--- src/rtl/control_unit.sv ---
// Multicycle controller for the 16-bit CPU.
// Sequences FETCH/DECODE/EXEC/MEM/WB and counts retired instructions.
module control_unit #(
  parameter int WORD_SIZE = 16
) (
  input  logic                 clk,
  input  logic                 rst,
  input  logic [4:0]           opcode,
  input  logic [WORD_SIZE-1:0] status_reg,
  input  logic                 mem_ready,
  output logic [1:0]           ALU_in2_mux,
  output logic [1:0]           data_in_mux,
  output logic [1:0]           PC_mux,
  output logic [1:0]           memory_addr_mux,
  output logic                 mem_out_mux,
  output logic                 reg_buff1_write,
  output logic                 reg_buff2_write,
  output logic                 status_reg_write,
  output logic                 ALU_out_write,
  output logic                 reg_write,
  output logic                 PC_write,
  output logic                 IR_write,
  output logic                 mem_write,
  output logic                 halted,
  output logic                 illegal,
  output logic [WORD_SIZE-1:0] retired
);

  typedef enum logic [2:0] {
    S_FETCH  = 3'd0,
    S_DECODE = 3'd1,
    S_EXEC   = 3'd2,
    S_MEM    = 3'd3,
    S_WB     = 3'd4,
    S_HALT   = 3'd5
  } state_t;

  localparam logic [4:0] OP_NOP  = 5'b00000;
  localparam logic [4:0] OP_RR   = 5'b00001;
  localparam logic [4:0] OP_RI   = 5'b00010;
  localparam logic [4:0] OP_LI   = 5'b00011;
  localparam logic [4:0] OP_LD   = 5'b00100;
  localparam logic [4:0] OP_ST   = 5'b00101;
  localparam logic [4:0] OP_LDA  = 5'b00110;
  localparam logic [4:0] OP_STA  = 5'b00111;
  localparam logic [4:0] OP_JMP  = 5'b01000;
  localparam logic [4:0] OP_JR   = 5'b01001;
  localparam logic [4:0] OP_BZ   = 5'b01010;
  localparam logic [4:0] OP_BNZ  = 5'b01011;
  localparam logic [4:0] OP_BN   = 5'b01100;
  localparam logic [4:0] OP_CALL = 5'b01101;
  localparam logic [4:0] OP_CMP  = 5'b01110;
  localparam logic [4:0] OP_HALT = 5'b11111;

  state_t state;
  state_t state_nxt;
  logic   retire;
  logic   retire_c;
  logic [WORD_SIZE-1:0] retired_q;

  logic op_nop, op_rr, op_ri, op_li;
  logic op_ld, op_st, op_lda, op_sta;
  logic op_jmp, op_jr, op_bz, op_bnz;
  logic op_bn, op_call, op_cmp, op_halt;

  assign op_nop  = (opcode == OP_NOP);
  assign op_rr   = (opcode == OP_RR);
  assign op_ri   = (opcode == OP_RI);
  assign op_li   = (opcode == OP_LI);
  assign op_ld   = (opcode == OP_LD);
  assign op_st   = (opcode == OP_ST);
  assign op_lda  = (opcode == OP_LDA);
  assign op_sta  = (opcode == OP_STA);
  assign op_jmp  = (opcode == OP_JMP);
  assign op_jr   = (opcode == OP_JR);
  assign op_bz   = (opcode == OP_BZ);
  assign op_bnz  = (opcode == OP_BNZ);
  assign op_bn   = (opcode == OP_BN);
  assign op_call = (opcode == OP_CALL);
  assign op_cmp  = (opcode == OP_CMP);
  assign op_halt = (opcode == OP_HALT);

  logic flag_z;
  logic flag_n;
  assign flag_z = status_reg[0];
  assign flag_n = status_reg[1];

  logic rb1_c, rb2_c, sw_c, aw_c;
  logic rw_c, pcw_c, irw_c, mw_c;
  logic hlt_c, ill_c;

  always_ff @(posedge clk or posedge rst) begin
    if (rst) begin
      state     <= S_FETCH;
      retired_q <= '0;
    end else begin
      state <= state_nxt;
      if (retire)
        retired_q <= retired_q + 1'b1;
    end
  end

  assign retired = retired_q;

  always_comb begin
    state_nxt       = state;
    ALU_in2_mux     = 2'd0;
    data_in_mux     = 2'd0;
    PC_mux          = 2'd0;
    memory_addr_mux = 2'd0;
    mem_out_mux     = 1'b0;
    rb1_c           = 1'b0;
    rb2_c           = 1'b0;
    sw_c            = 1'b0;
    aw_c            = 1'b0;
    rw_c            = 1'b0;
    pcw_c           = 1'b0;
    irw_c           = 1'b0;
    mw_c            = 1'b0;
    hlt_c           = 1'b0;
    ill_c           = 1'b0;
    retire_c        = 1'b0;

    unique case (state)
      S_FETCH: begin
        if (mem_ready) begin
          irw_c     = 1'b1;
          pcw_c     = 1'b1;
          state_nxt = S_DECODE;
        end
      end

      S_DECODE: begin
        rb1_c = 1'b1;
        rb2_c = 1'b1;
        unique case (1'b1)
          op_nop: begin
            retire_c  = 1'b1;
            state_nxt = S_FETCH;
          end
          op_rr, op_ri, op_cmp,
          op_jmp, op_jr, op_bz,
          op_bnz, op_bn, op_call:
            state_nxt = S_EXEC;
          op_li:
            state_nxt = S_WB;
          op_ld, op_st, op_lda, op_sta:
            state_nxt = S_MEM;
          op_halt:
            state_nxt = S_HALT;
          default: begin
            ill_c     = 1'b1;
            state_nxt = S_FETCH;
          end
        endcase
      end

      S_EXEC: begin
        state_nxt = S_FETCH;
        unique case (1'b1)
          op_rr, op_ri: begin
            ALU_in2_mux = op_ri ? 2'd1 : 2'd0;
            aw_c        = 1'b1;
            sw_c        = 1'b1;
            state_nxt   = S_WB;
          end
          op_cmp: begin
            sw_c     = 1'b1;
            retire_c = 1'b1;
          end
          op_jmp: begin
            PC_mux   = 2'd1;
            pcw_c    = 1'b1;
            retire_c = 1'b1;
          end
          op_jr: begin
            PC_mux   = 2'd2;
            pcw_c    = 1'b1;
            retire_c = 1'b1;
          end
          op_bz, op_bnz, op_bn: begin
            PC_mux   = 2'd1;
            pcw_c    = (op_bz & flag_z) |
                       (op_bnz & ~flag_z) |
                       (op_bn & flag_n);
            retire_c = 1'b1;
          end
          op_call: begin
            data_in_mux = 2'd3;
            rw_c        = 1'b1;
            PC_mux      = 2'd1;
            pcw_c       = 1'b1;
            retire_c    = 1'b1;
          end
          default: ;
        endcase
      end

      S_MEM: begin
        unique case (1'b1)
          op_ld, op_lda: begin
            memory_addr_mux = op_lda ? 2'd2 : 2'd1;
            data_in_mux     = 2'd1;
            rw_c            = mem_ready;
          end
          op_st, op_sta: begin
            memory_addr_mux = op_sta ? 2'd2 : 2'd1;
            mem_out_mux     = op_sta;
            mw_c            = 1'b1;
          end
          default: ;
        endcase
        if (mem_ready) begin
          retire_c  = 1'b1;
          state_nxt = S_FETCH;
        end
      end

      S_WB: begin
        data_in_mux = op_li ? 2'd2 : 2'd0;
        rw_c        = 1'b1;
        retire_c    = 1'b1;
        state_nxt   = S_FETCH;
      end

      S_HALT: begin
        hlt_c = 1'b1;
      end

      default: state_nxt = S_FETCH;
    endcase
  end

  // Reset masks every strobe immediately, ahead of the async state clear.
  assign reg_buff1_write  = rb1_c & ~rst;
  assign reg_buff2_write  = rb2_c & ~rst;
  assign status_reg_write = sw_c  & ~rst;
  assign ALU_out_write    = aw_c  & ~rst;
  assign reg_write        = rw_c  & ~rst;
  assign PC_write         = pcw_c & ~rst;
  assign IR_write         = irw_c & ~rst;
  assign mem_write        = mw_c  & ~rst;
  assign halted           = hlt_c & ~rst;
  assign illegal          = ill_c & ~rst;
  assign retire           = retire_c & ~rst;

endmodule
--- config.mk ---
export PLATFORM = ihp-sg13g2
export DESIGN_NAME = control_unit
export DESIGN_NICKNAME = d
export VERILOG_FILES = /design/src/rtl/control_unit.sv
export SDC_FILE = /design/constraint.sdc
export NUM_CORES = 1
export LEC_CHECK = 0
export BUFFER_PORTS_ARGS = -buffer_cell sg13g2_buf_2
export CAP_MARGIN = 0
export CORE_UTILIZATION = 50
export DETAILED_ROUTE_END_ITERATION = 7
export PLACE_DENSITY = 0.82
export REMOVE_ABC_BUFFERS = 1
export SYNTH_ARGS = -nofsm -noshare
export SYNTH_HDL_FRONTEND = slang
export SYNTH_SLANG_ARGS = --single-unit
--- constraint.sdc ---
create_clock -name clk -period 3 [get_ports clk]
set_input_delay 0.6 -clock clk [delete_from_list [all_inputs] [get_ports clk]]
set_output_delay 0.6 -clock clk [all_outputs]
set_load 0.01 [all_outputs]
### Word-level counts from Yosys, hierarchy flattened

Cells that the tools add are included.
Widths: inputs -> output; s select.

* logic and storage cells: 97
* bits of input ports: 24
* latch bits: 0
* ROM bits: 0
* RAM bits: 0
* output and inout bits: 35
* register bits after elaboration: 19
* memories kept: 0

* shift operators: 0
* reduce and logical (&&, ||, !) cells: 14
* $mul: 0
* multiplexer cells: 40
* equal/unequal tests: 22
* $lt $le $gt $ge: 0
* div/mod/pow operators: 0
* add/sub/neg operators: 1
* bitwise logic cells: 18

Operator list (count)
* $eq 5x4->1 const B: 7
* $mux 1: 22
* $eq 5x3->1 const B: 4
* $add 16x1->16 const B: 1
* $reduce_or 16->1: 1
* $pmux 3 s5: 1
* $and 1x1->1: 13
* $mux 2: 6
* $pmux 3 s4: 1
* $eq 5x2->1 const B: 2
* $mux 3: 3
* $reduce_or 3->1: 3
* $reduce_or 9->1: 1
* $pmux 2 s2: 2
* $reduce_or 7->1: 1
* $eq 3x2->1 const B: 2
* $eq 3x3->1 const B: 2
* $pmux 2 s3: 1
* $reduce_or 2->1: 3
* $eq 5x1->1 const B: 1
* $eq 5x5->1 const B: 1
* $logic_not 5->1: 1
* $reduce_or 5->1: 1
* $ne 2x2->1 const B: 2
* other kinds (9): 13

### Longest topological paths before layout

Gate-level depths: netlist of run 1.

* depth in word-level cells: 7
* mapped depth: 8
* depth with buffers taken out: 5

### Worst setup path before layout of run 1

OpenSTA, ideal clock, no wires.

* kind: input-to-output
* start: input port opcode[2]
* end: output port reg_write
* cell stages on the path: 6
* required time: 2400 ps
* buffers on the path: 1
* path slack: 1158 ps
* data arrival time: 1242 ps
* path through: buf_8 > nor2b_1 > nand4_1 > nor2_1 > a221oi_1 > nor2_1

* cells in the longest elaborated chain, start to end: 5
* elaborated cells on any way between the ends: 8
* those cells by class: eq/ne (3); mux (3); bitwise (1); reduce/logical (1)

RTL lines
* start: declaration: line 8 `input logic [4:0] opcode,`
* $eq 5x3->1, on equally long branches: line 70, 72
* $reduce_or 2->1: line 200 `unique case (1'b1)`
* $mux 1: line 200
* $pmux 1 s3 (*): line 124 `unique case (state)`
* $and 1x1->1 (*): line 239 `assign reg_write = rw_c & ~rst;`
* end: declaration: line 20 `output logic reg_write,`

Mark *: on every way between the ends. The rest lies on a longest branch, timed or not.

### Worst setup path after layout of run 1

* start: input port opcode[4]
* end: output port reg_write

Same word-level chain as after synthesis.

==> impl_results.md, run 1 <==
- Hold_sp: retired[15]$_DFFE_PP0P_
- Leakage power of the design: between 100 and 150 nW
- # resized after CTS: 0
- Wire length of the first global-routing pass: 7.495 mm
- Non-filler instance count after layout: 200
- Count of unique library cells instantiated by Yosys: 29
- Via count of the first global-routing pass: around 1100
- Number of hold buffers added after cts: 0
- Post-layout minimum cycle time: 2.176 ns
- Worst reg2reg endpoint: retired[2]$_DFFE_PP0P_
- Sequence of cells on the critical path: buf_2, nor2_1, nand4_1, nor2_1, a221oi_1, nor2_1, buf_2
- Initial antenna violation count: 0
- Library cell appearing most often on the critical path: sg13g2_nor2_1
- Avg Inst Size Synth: approximately 15 um2
- Post-CTS setup repair buffer count: 0
- Number of instances on the worst hold path: 1
- Summed instance area of the synthesized netlist: ~2200 um2
- CTS Root Cell: sg13g2_buf_2
- Via count: around 1200
- Number of instances in the synthesized netlist: 149
- Maximum vdd drop: between 1500 and 2000 uV
- Layout overhead on the synthesized area: 18.01%
- Count of cells along the worst register-to-register path: 7
- Hold violation count in the final report: 0
- Areal power density over the cells: between 200 and 250 nW/um2
- Worst hold endpoint: retired[15]$_DFFE_PP0P_
- Slew margin rel.: 0.8641
- Metal3 routed wirelength: between 1.5 and 2 mm
- Drt drc: 0
- Std-Cell Core Area: approximately 4300 um2
- MaxCap Viol Count: 0
- Clock-pin slew reported for the worst setup and hold paths after clock tree synthesis: roughly 0.050 ns
- Required time of the critical path: ~2.4 ns
- Clock latency on the worst-skew pair: between 0.15 and 0.2 ns
- DR pass1 iterations: 4
- Horizontal extent of the die: about 100 um
- TritonCTS clock tree: done
- Row count: 17
- I/O pins: 59
- Fraction of final layout cells sized beyond drive strength 1: 0.2500
- Fin Clk Skew: ~0.0073 ns
- Measured slew at the worst slew-check pin: around 0.34 ns
- Leading cell type in the layout, fill and taps excluded: sg13g2_buf_2
- Residual antenna-violating net count after detailed routing: 0
- Setup-violating endpoint count in the final report: 0
- Worst hold-check slack: between 0.2 and 0.3 ns
- Placed cell count: slightly below 200
- Syn. warnings: 1
- Routability Congestion: 0.4855
- Category of the critical setup timing path: in2out
- Top Family by Delay on Critical Path: simple AND/OR/NAND/NOR gates
- Sinks on Clock Net: 19
- RSZ-0062 raised after global routing: false
- Synthesis-stage register bit count: 19
- Final nets: between 200 and 250
- Die height: just over 100 um
- Crit path max-delay cell type: sg13g2_nand4_1
- Sequential-to-total area share from yosys stat: 0.4144
- Worst reg2reg path startpoint: state[1]$_DFFE_PP0P_
- Flop2flop setup slack: about 1.6 ns
- Worst Path Max Fanout: 7
- Final wirelength: ~4.7 mm
- Peak per-stage delay on the critical path: approximately 0.29 ns
- CTS H-Tree Depth: 2
- Total congestion overflow after global routing: 0
- Taps Inserted: 0
- Peak Freq: 459.6 MHz
- CP Launch Type: input pin
- Number of max-fanout violations in the final report: 0
- Outcome: finished, final reports clean
- Detail-routed net length per standard cell: roughly 23 um
- Estimated wirelength of the detail-placed design: 3.834 mm
- Wire length on Metal2: between 2 and 3 mm
- Final period utilization: 0.7253
- Routed via count divided by cell count: approximately 6.0
- Most used cells in the layout excluding fill and tap cells: sg13g2_buf_2, sg13g2_dfrbpq_1, sg13g2_xnor2_1
- Die Footprint: between 10000 and 15000 um2
- Count of inserted antenna diode cells: 0
- Slew Viols, Final: 0
- Amount of wire on Metal4 after detailed routing: 169 um
- CTS buffer count: 5
- Count of input and output buffers: 43
- Min-delay worst type: reg2reg
- All-Layer GR Usage: 0.06434
- Post-route setup TNS: 0 ns
- Largest net degree at the start of global routing: 9
- Crit path arrival time: 1.58 ns
- Buffers plus inverters on the worst setup path: 2
- Total chip power: around 0.6 mW
- Initial detailed-routing violation count: between 50 and 60
- Effective utilization at floorplan: 0.5239
- Kind of end point of the critical path: output pin
- Number of inserted filler cells in the final layout: between 200 and 250
- Maximum buffer depth of the clock tree: 2
[synthesized netlist by cell type, drive strengths merged]
cell    count  area share
nand3b      2       0.011
mux2        1      0.0081
a21o        1      0.0057
nor2b       4       0.016
tielo       1      0.0032
xor2        1      0.0065
inv         5       0.012
or2         4       0.016
o21ai       6       0.024
nor3        7       0.028
and3        2       0.011
nand4      12       0.058
nor4        3       0.019
a22oi       2      0.0097
and2        5       0.020
a221oi      1      0.0065
nor2       16       0.052
dfrbpq     19        0.41
xnor2      17        0.11
nand3       9       0.036
nand2      16       0.052
nand2b      4       0.019
buf         8       0.048
a21oi       3       0.012
[kinds of logic after synthesis]
kind of cell,after synthesis,synth area share
xor gates and xnor gates,18,0.1163
AOI/OAI and AO/OA,13,0.05813
DFF,19,0.4144
muxes,1,0.008078
and+or+nand+nor,84,0.3393
buffers and inverters,13,0.06058
other,1,0.003231
[metrics by stage]
step,worst slack (ns),utilization,cell area [um2]
final,0.8240,0.6183,2651
after detailed placement,0.8468,0.6064,2600
after CTS,0.8435,0.6183,2651
after floorplan,1.165,-,2137
after global routing,0.7133,0.6183,2651
after global placement,0.8947,0.6064,2600
[final cells by class]
type	instances	area, um2	area share
Inverter	5	27.22	0.01027
Tie cell	1	7.258	0.002738
Multi-Input combinational cell	116	1172	0.4422
Sequential cell	19	930.8	0.3511
Timing Repair Buffer	53	462.7	0.1745
Clock inverter	1	5.443	0.002053
Clock buffer	5	45.36	0.01711
[sequential cells by signal (all words and copies together), names as in the netlist]
register,flops
retired,16
state,3
[power breakdown]
part	switching (mW)	total, mW	internal, mW
combinational	0.0695	0.123	0.0533
clock	0.0516	0.0857	0.0341
sequential	0.0231	0.404	0.380
total	0.144	0.612	0.468
[per-layer routing]
layer   share of wire  GRT usage
Metal2           0.59     0.1894
Metal3           0.37    0.07982
Metal4          0.036   0.004688
Metal5              0          0
[how the worst max path moves through the flow]
stage,to,start,depth (start not counted),slack (ns)
final,reg_write,opcode[4],7,0.82
after detailed placement,reg_write,opcode[4],7,0.85
after CTS,reg_write,opcode[4],7,0.84
after global routing,reg_write,opcode[4],7,0.71
after global placement,reg_write,opcode[4],7,0.89
after floorplan,reg_write,opcode[4],5,1.17
No activity file was read; power rests on OpenSTA's default activity.
==> inputs of run 2 (changes only) <==
- ABC_AREA: default -> 1
- CORE_UTILIZATION: 50 -> 45
- PLACE_DENSITY: 0.82 -> 0.78
- clock period: 3 -> 1.8 ns (I/O delays scaled with it)
==> impl_results.md, run 2 <==
- Estimated wirelength of the detail-placed design: between 3 and 4 mm
- Largest net degree at the start of global routing: 9
- Crit path max-delay cell type: sg13g2_nor2_1
- Count of cells along the worst register-to-register path: 10
- Syn. warnings: 1
- Instance count on the critical path: 7
- Sequential-to-total area share from yosys stat: 0.4094
- Worst setup timing slack at the placement stage: 0.2867 ns
- Number of max-fanout violations in the final report: 0
- Worst Path Max Fanout: 5
- Total chip power: approximately 1.1 mW
- # resized after CTS: 0
- DR pass1 iterations: 4
- Flip-flop count of the largest register, all copies and words added: 16
- Summed instance area of the synthesized netlist: ~2300 um2
- Final period utilization: 0.8203
- Post-route setup TNS: 0 ns
- Count of inserted antenna diode cells: 0
- Maximum vdd drop: about 3600 uV
- TritonCTS clock tree: done
- Clock-pin slew reported for the worst setup and hold paths after clock tree synthesis: ~0.040 ns
- Category of the critical setup timing path: in2out
- CTS buffer count: 5
- Min-delay worst type: reg2reg
- Initial antenna violation count: 0
- Post-Place Cell Area: roughly 2700 um2
- Residual antenna-violating net count after detailed routing: 0
- Number of instances on the worst hold path: 1
- Metal3 routed wirelength: a little under 2 mm
- CP Launch Type: input pin
- Die height: roughly 110 um
- Cells taking the most area after synthesis: sg13g2_dfrbpq_1, sg13g2_nor3_1, sg13g2_nand3_1, sg13g2_nor2_1, sg13g2_inv_1
- Required time of the critical path: between 1 and 1.5 ns
- All-Layer GR Usage: 0.05824
- Leakage power of the design: about 140 nW
- Non-filler instance count after layout: 217
- Layout overhead on the synthesized area: 21.23%
- Drt drc: 0
- Count of input and output buffers: 43
- Clock latency on the worst-skew pair: between 0.15 and 0.2 ns
- Wire length of the first global-routing pass: approximately 7 mm
- Final wirelength: roughly 4.3 mm
- Post-layout minimum cycle time: between 1 and 1.5 ns
- Row count: 18
- Hold violation count in the final report: 0
- Peak Freq: between 600 and 700 MHz
- Maximum buffer depth of the clock tree: 2
- Via count: 1128
- Final core utilization: 0.5741
- Peak per-stage delay on the critical path: between 0.15 and 0.2 ns
- Amount of wire on Metal4 after detailed routing: roughly 47 um
- Fin Clk Skew: between 0.002 and 0.003 ns
- Avg Inst Size Synth: around 14 um2
- Kind of end point of the critical path: output pin
- Synthesis-stage register bit count: 19
- MaxCap Viol Count: 0
- Taps Inserted: 0
- Count of unique library cells instantiated by Yosys: 29
- Routed via count divided by cell count: 5.198
- Final nets: 242
- Std-Cell Core Area: ~4800 um2
- Crit path arrival time: between 1 and 1.5 ns
- Detail-routed net length per standard cell: 19.88 um
- Synth cell count leaders: sg13g2_inv_1, sg13g2_dfrbpq_1, sg13g2_nor2_1
- Sequence of cells on the critical path: buf_2, inv_1, nand2_1, nor2_1, nand2_1, nor3_1, buf_2
- Total congestion overflow after global routing: 0
- Worst path setup slack after routing: 0.3234 ns
- CTS H-Tree Depth: 2
- Via count of the first global-routing pass: between 1000 and 1500
- Leading cell type in the layout, fill and taps excluded: sg13g2_buf_2
- Buffers plus inverters on the worst setup path: 3
- Initial detailed-routing violation count: 60
- Wire length on Metal2: around 2.3 mm
- Areal power density over the cells: between 300 and 400 nW/um2
- Synth top area share: 0.4094
- RSZ-0062 raised after global routing: false
- Setup-violating endpoint count in the final report: 0
- Placed cell count: about 210
- Most used cells in the layout excluding fill and tap cells: sg13g2_buf_2, sg13g2_inv_1, sg13g2_dfrbpq_1
- Die Footprint: ~11000 um2
- Flip-flop cell with the highest count after synthesis: sg13g2_dfrbpq_1
- Slew margin rel.: 0.8997
- Effective utilization at floorplan: 0.4735
- Post-synth top area cell: sg13g2_dfrbpq_1
- Number of instances in the synthesized netlist: ~170
- Top Family by Delay on Critical Path: simple AND/OR/NAND/NOR gates
- I/O pins: about 60
- Slew Viols, Final: 0
- Sinks on Clock Net: 19
- Worst hold-check slack: 0.2871 ns
- Routability Congestion: roughly 0.55
- Cell with the most instances after synthesis: sg13g2_inv_1
- Fraction of final layout cells sized beyond drive strength 1: 0.3502
- Measured slew at the worst slew-check pin: between 0.2 and 0.3 ns
- Post-CTS setup repair buffer count: 0
- Number of hold buffers added after cts: 0
- CTS Root Cell: sg13g2_buf_4
- Final design instance area without fill: 2756 um2
- Horizontal extent of the die: 106.1 um
- Outcome: finished, final reports clean
[run 2: worst paths after layout]
kind | endpoint | slack [ns] | startpoint
worst max register to register | retired[12]$_DFFE_PP0P_ | 0.48 | state[1]$_DFFE_PP0P_
max in group asynchronous | retired[14]$_DFFE_PP0P_ | 0.89 | rst
worst max-delay path | mem_out_mux | 0.32 | opcode[3]
worst min-delay path | retired[3]$_DFFE_PP0P_ | 0.29 | retired[3]$_DFFE_PP0P_
min in group asynchronous | state[2]$_DFFE_PP0P_ | 0.54 | rst
worst min register to register | retired[3]$_DFFE_PP0P_ | 0.29 | retired[3]$_DFFE_PP0P_
[run 2: where the power goes]
part / internal [mW] / switching, mW / total, mW
Clock: 0.104 / 0.0908 / 0.194
Sequential: 0.638 / 0.0417 / 0.680
Combinational: 0.0983 / 0.129 / 0.227
Total: 0.840 / 0.261 / 1.10
[run 2: layer usage]
metal	share of wire	GRT usage	vias up
Metal2	0.53	0.1460	472
Metal4	0.011	0	0
Metal1	-	-	652
Metal5	0	0	-
Metal3	0.46	0.09331	4
[run 2: cells by family (layout without fill, tap and decap cells)]
kind of cell / count (synthesis) / in the layout / synth area share
XOR/XNOR: 11 / 11 / 0.07023
other: 1 / 1 / 0.003192
flip-flops: 19 / 19 / 0.4094
buffers and inverters: 29 / 80 / 0.07981
AO/OA/AOI/OAI: 15 / 15 / 0.06383
AND/OR/NAND/NOR: 91 / 91 / 0.3735
[run 2: cell type report]
class	count	area (um2)
Clock buffer	5	72.58
Clock inverter	1	5.443
Fill cell	290	2045
Inverter	27	166.9
Multi-Input combinational cell	117	1154
Sequential cell	19	930.8
Tie cell	1	7.258
Timing Repair Buffer	47	419.1
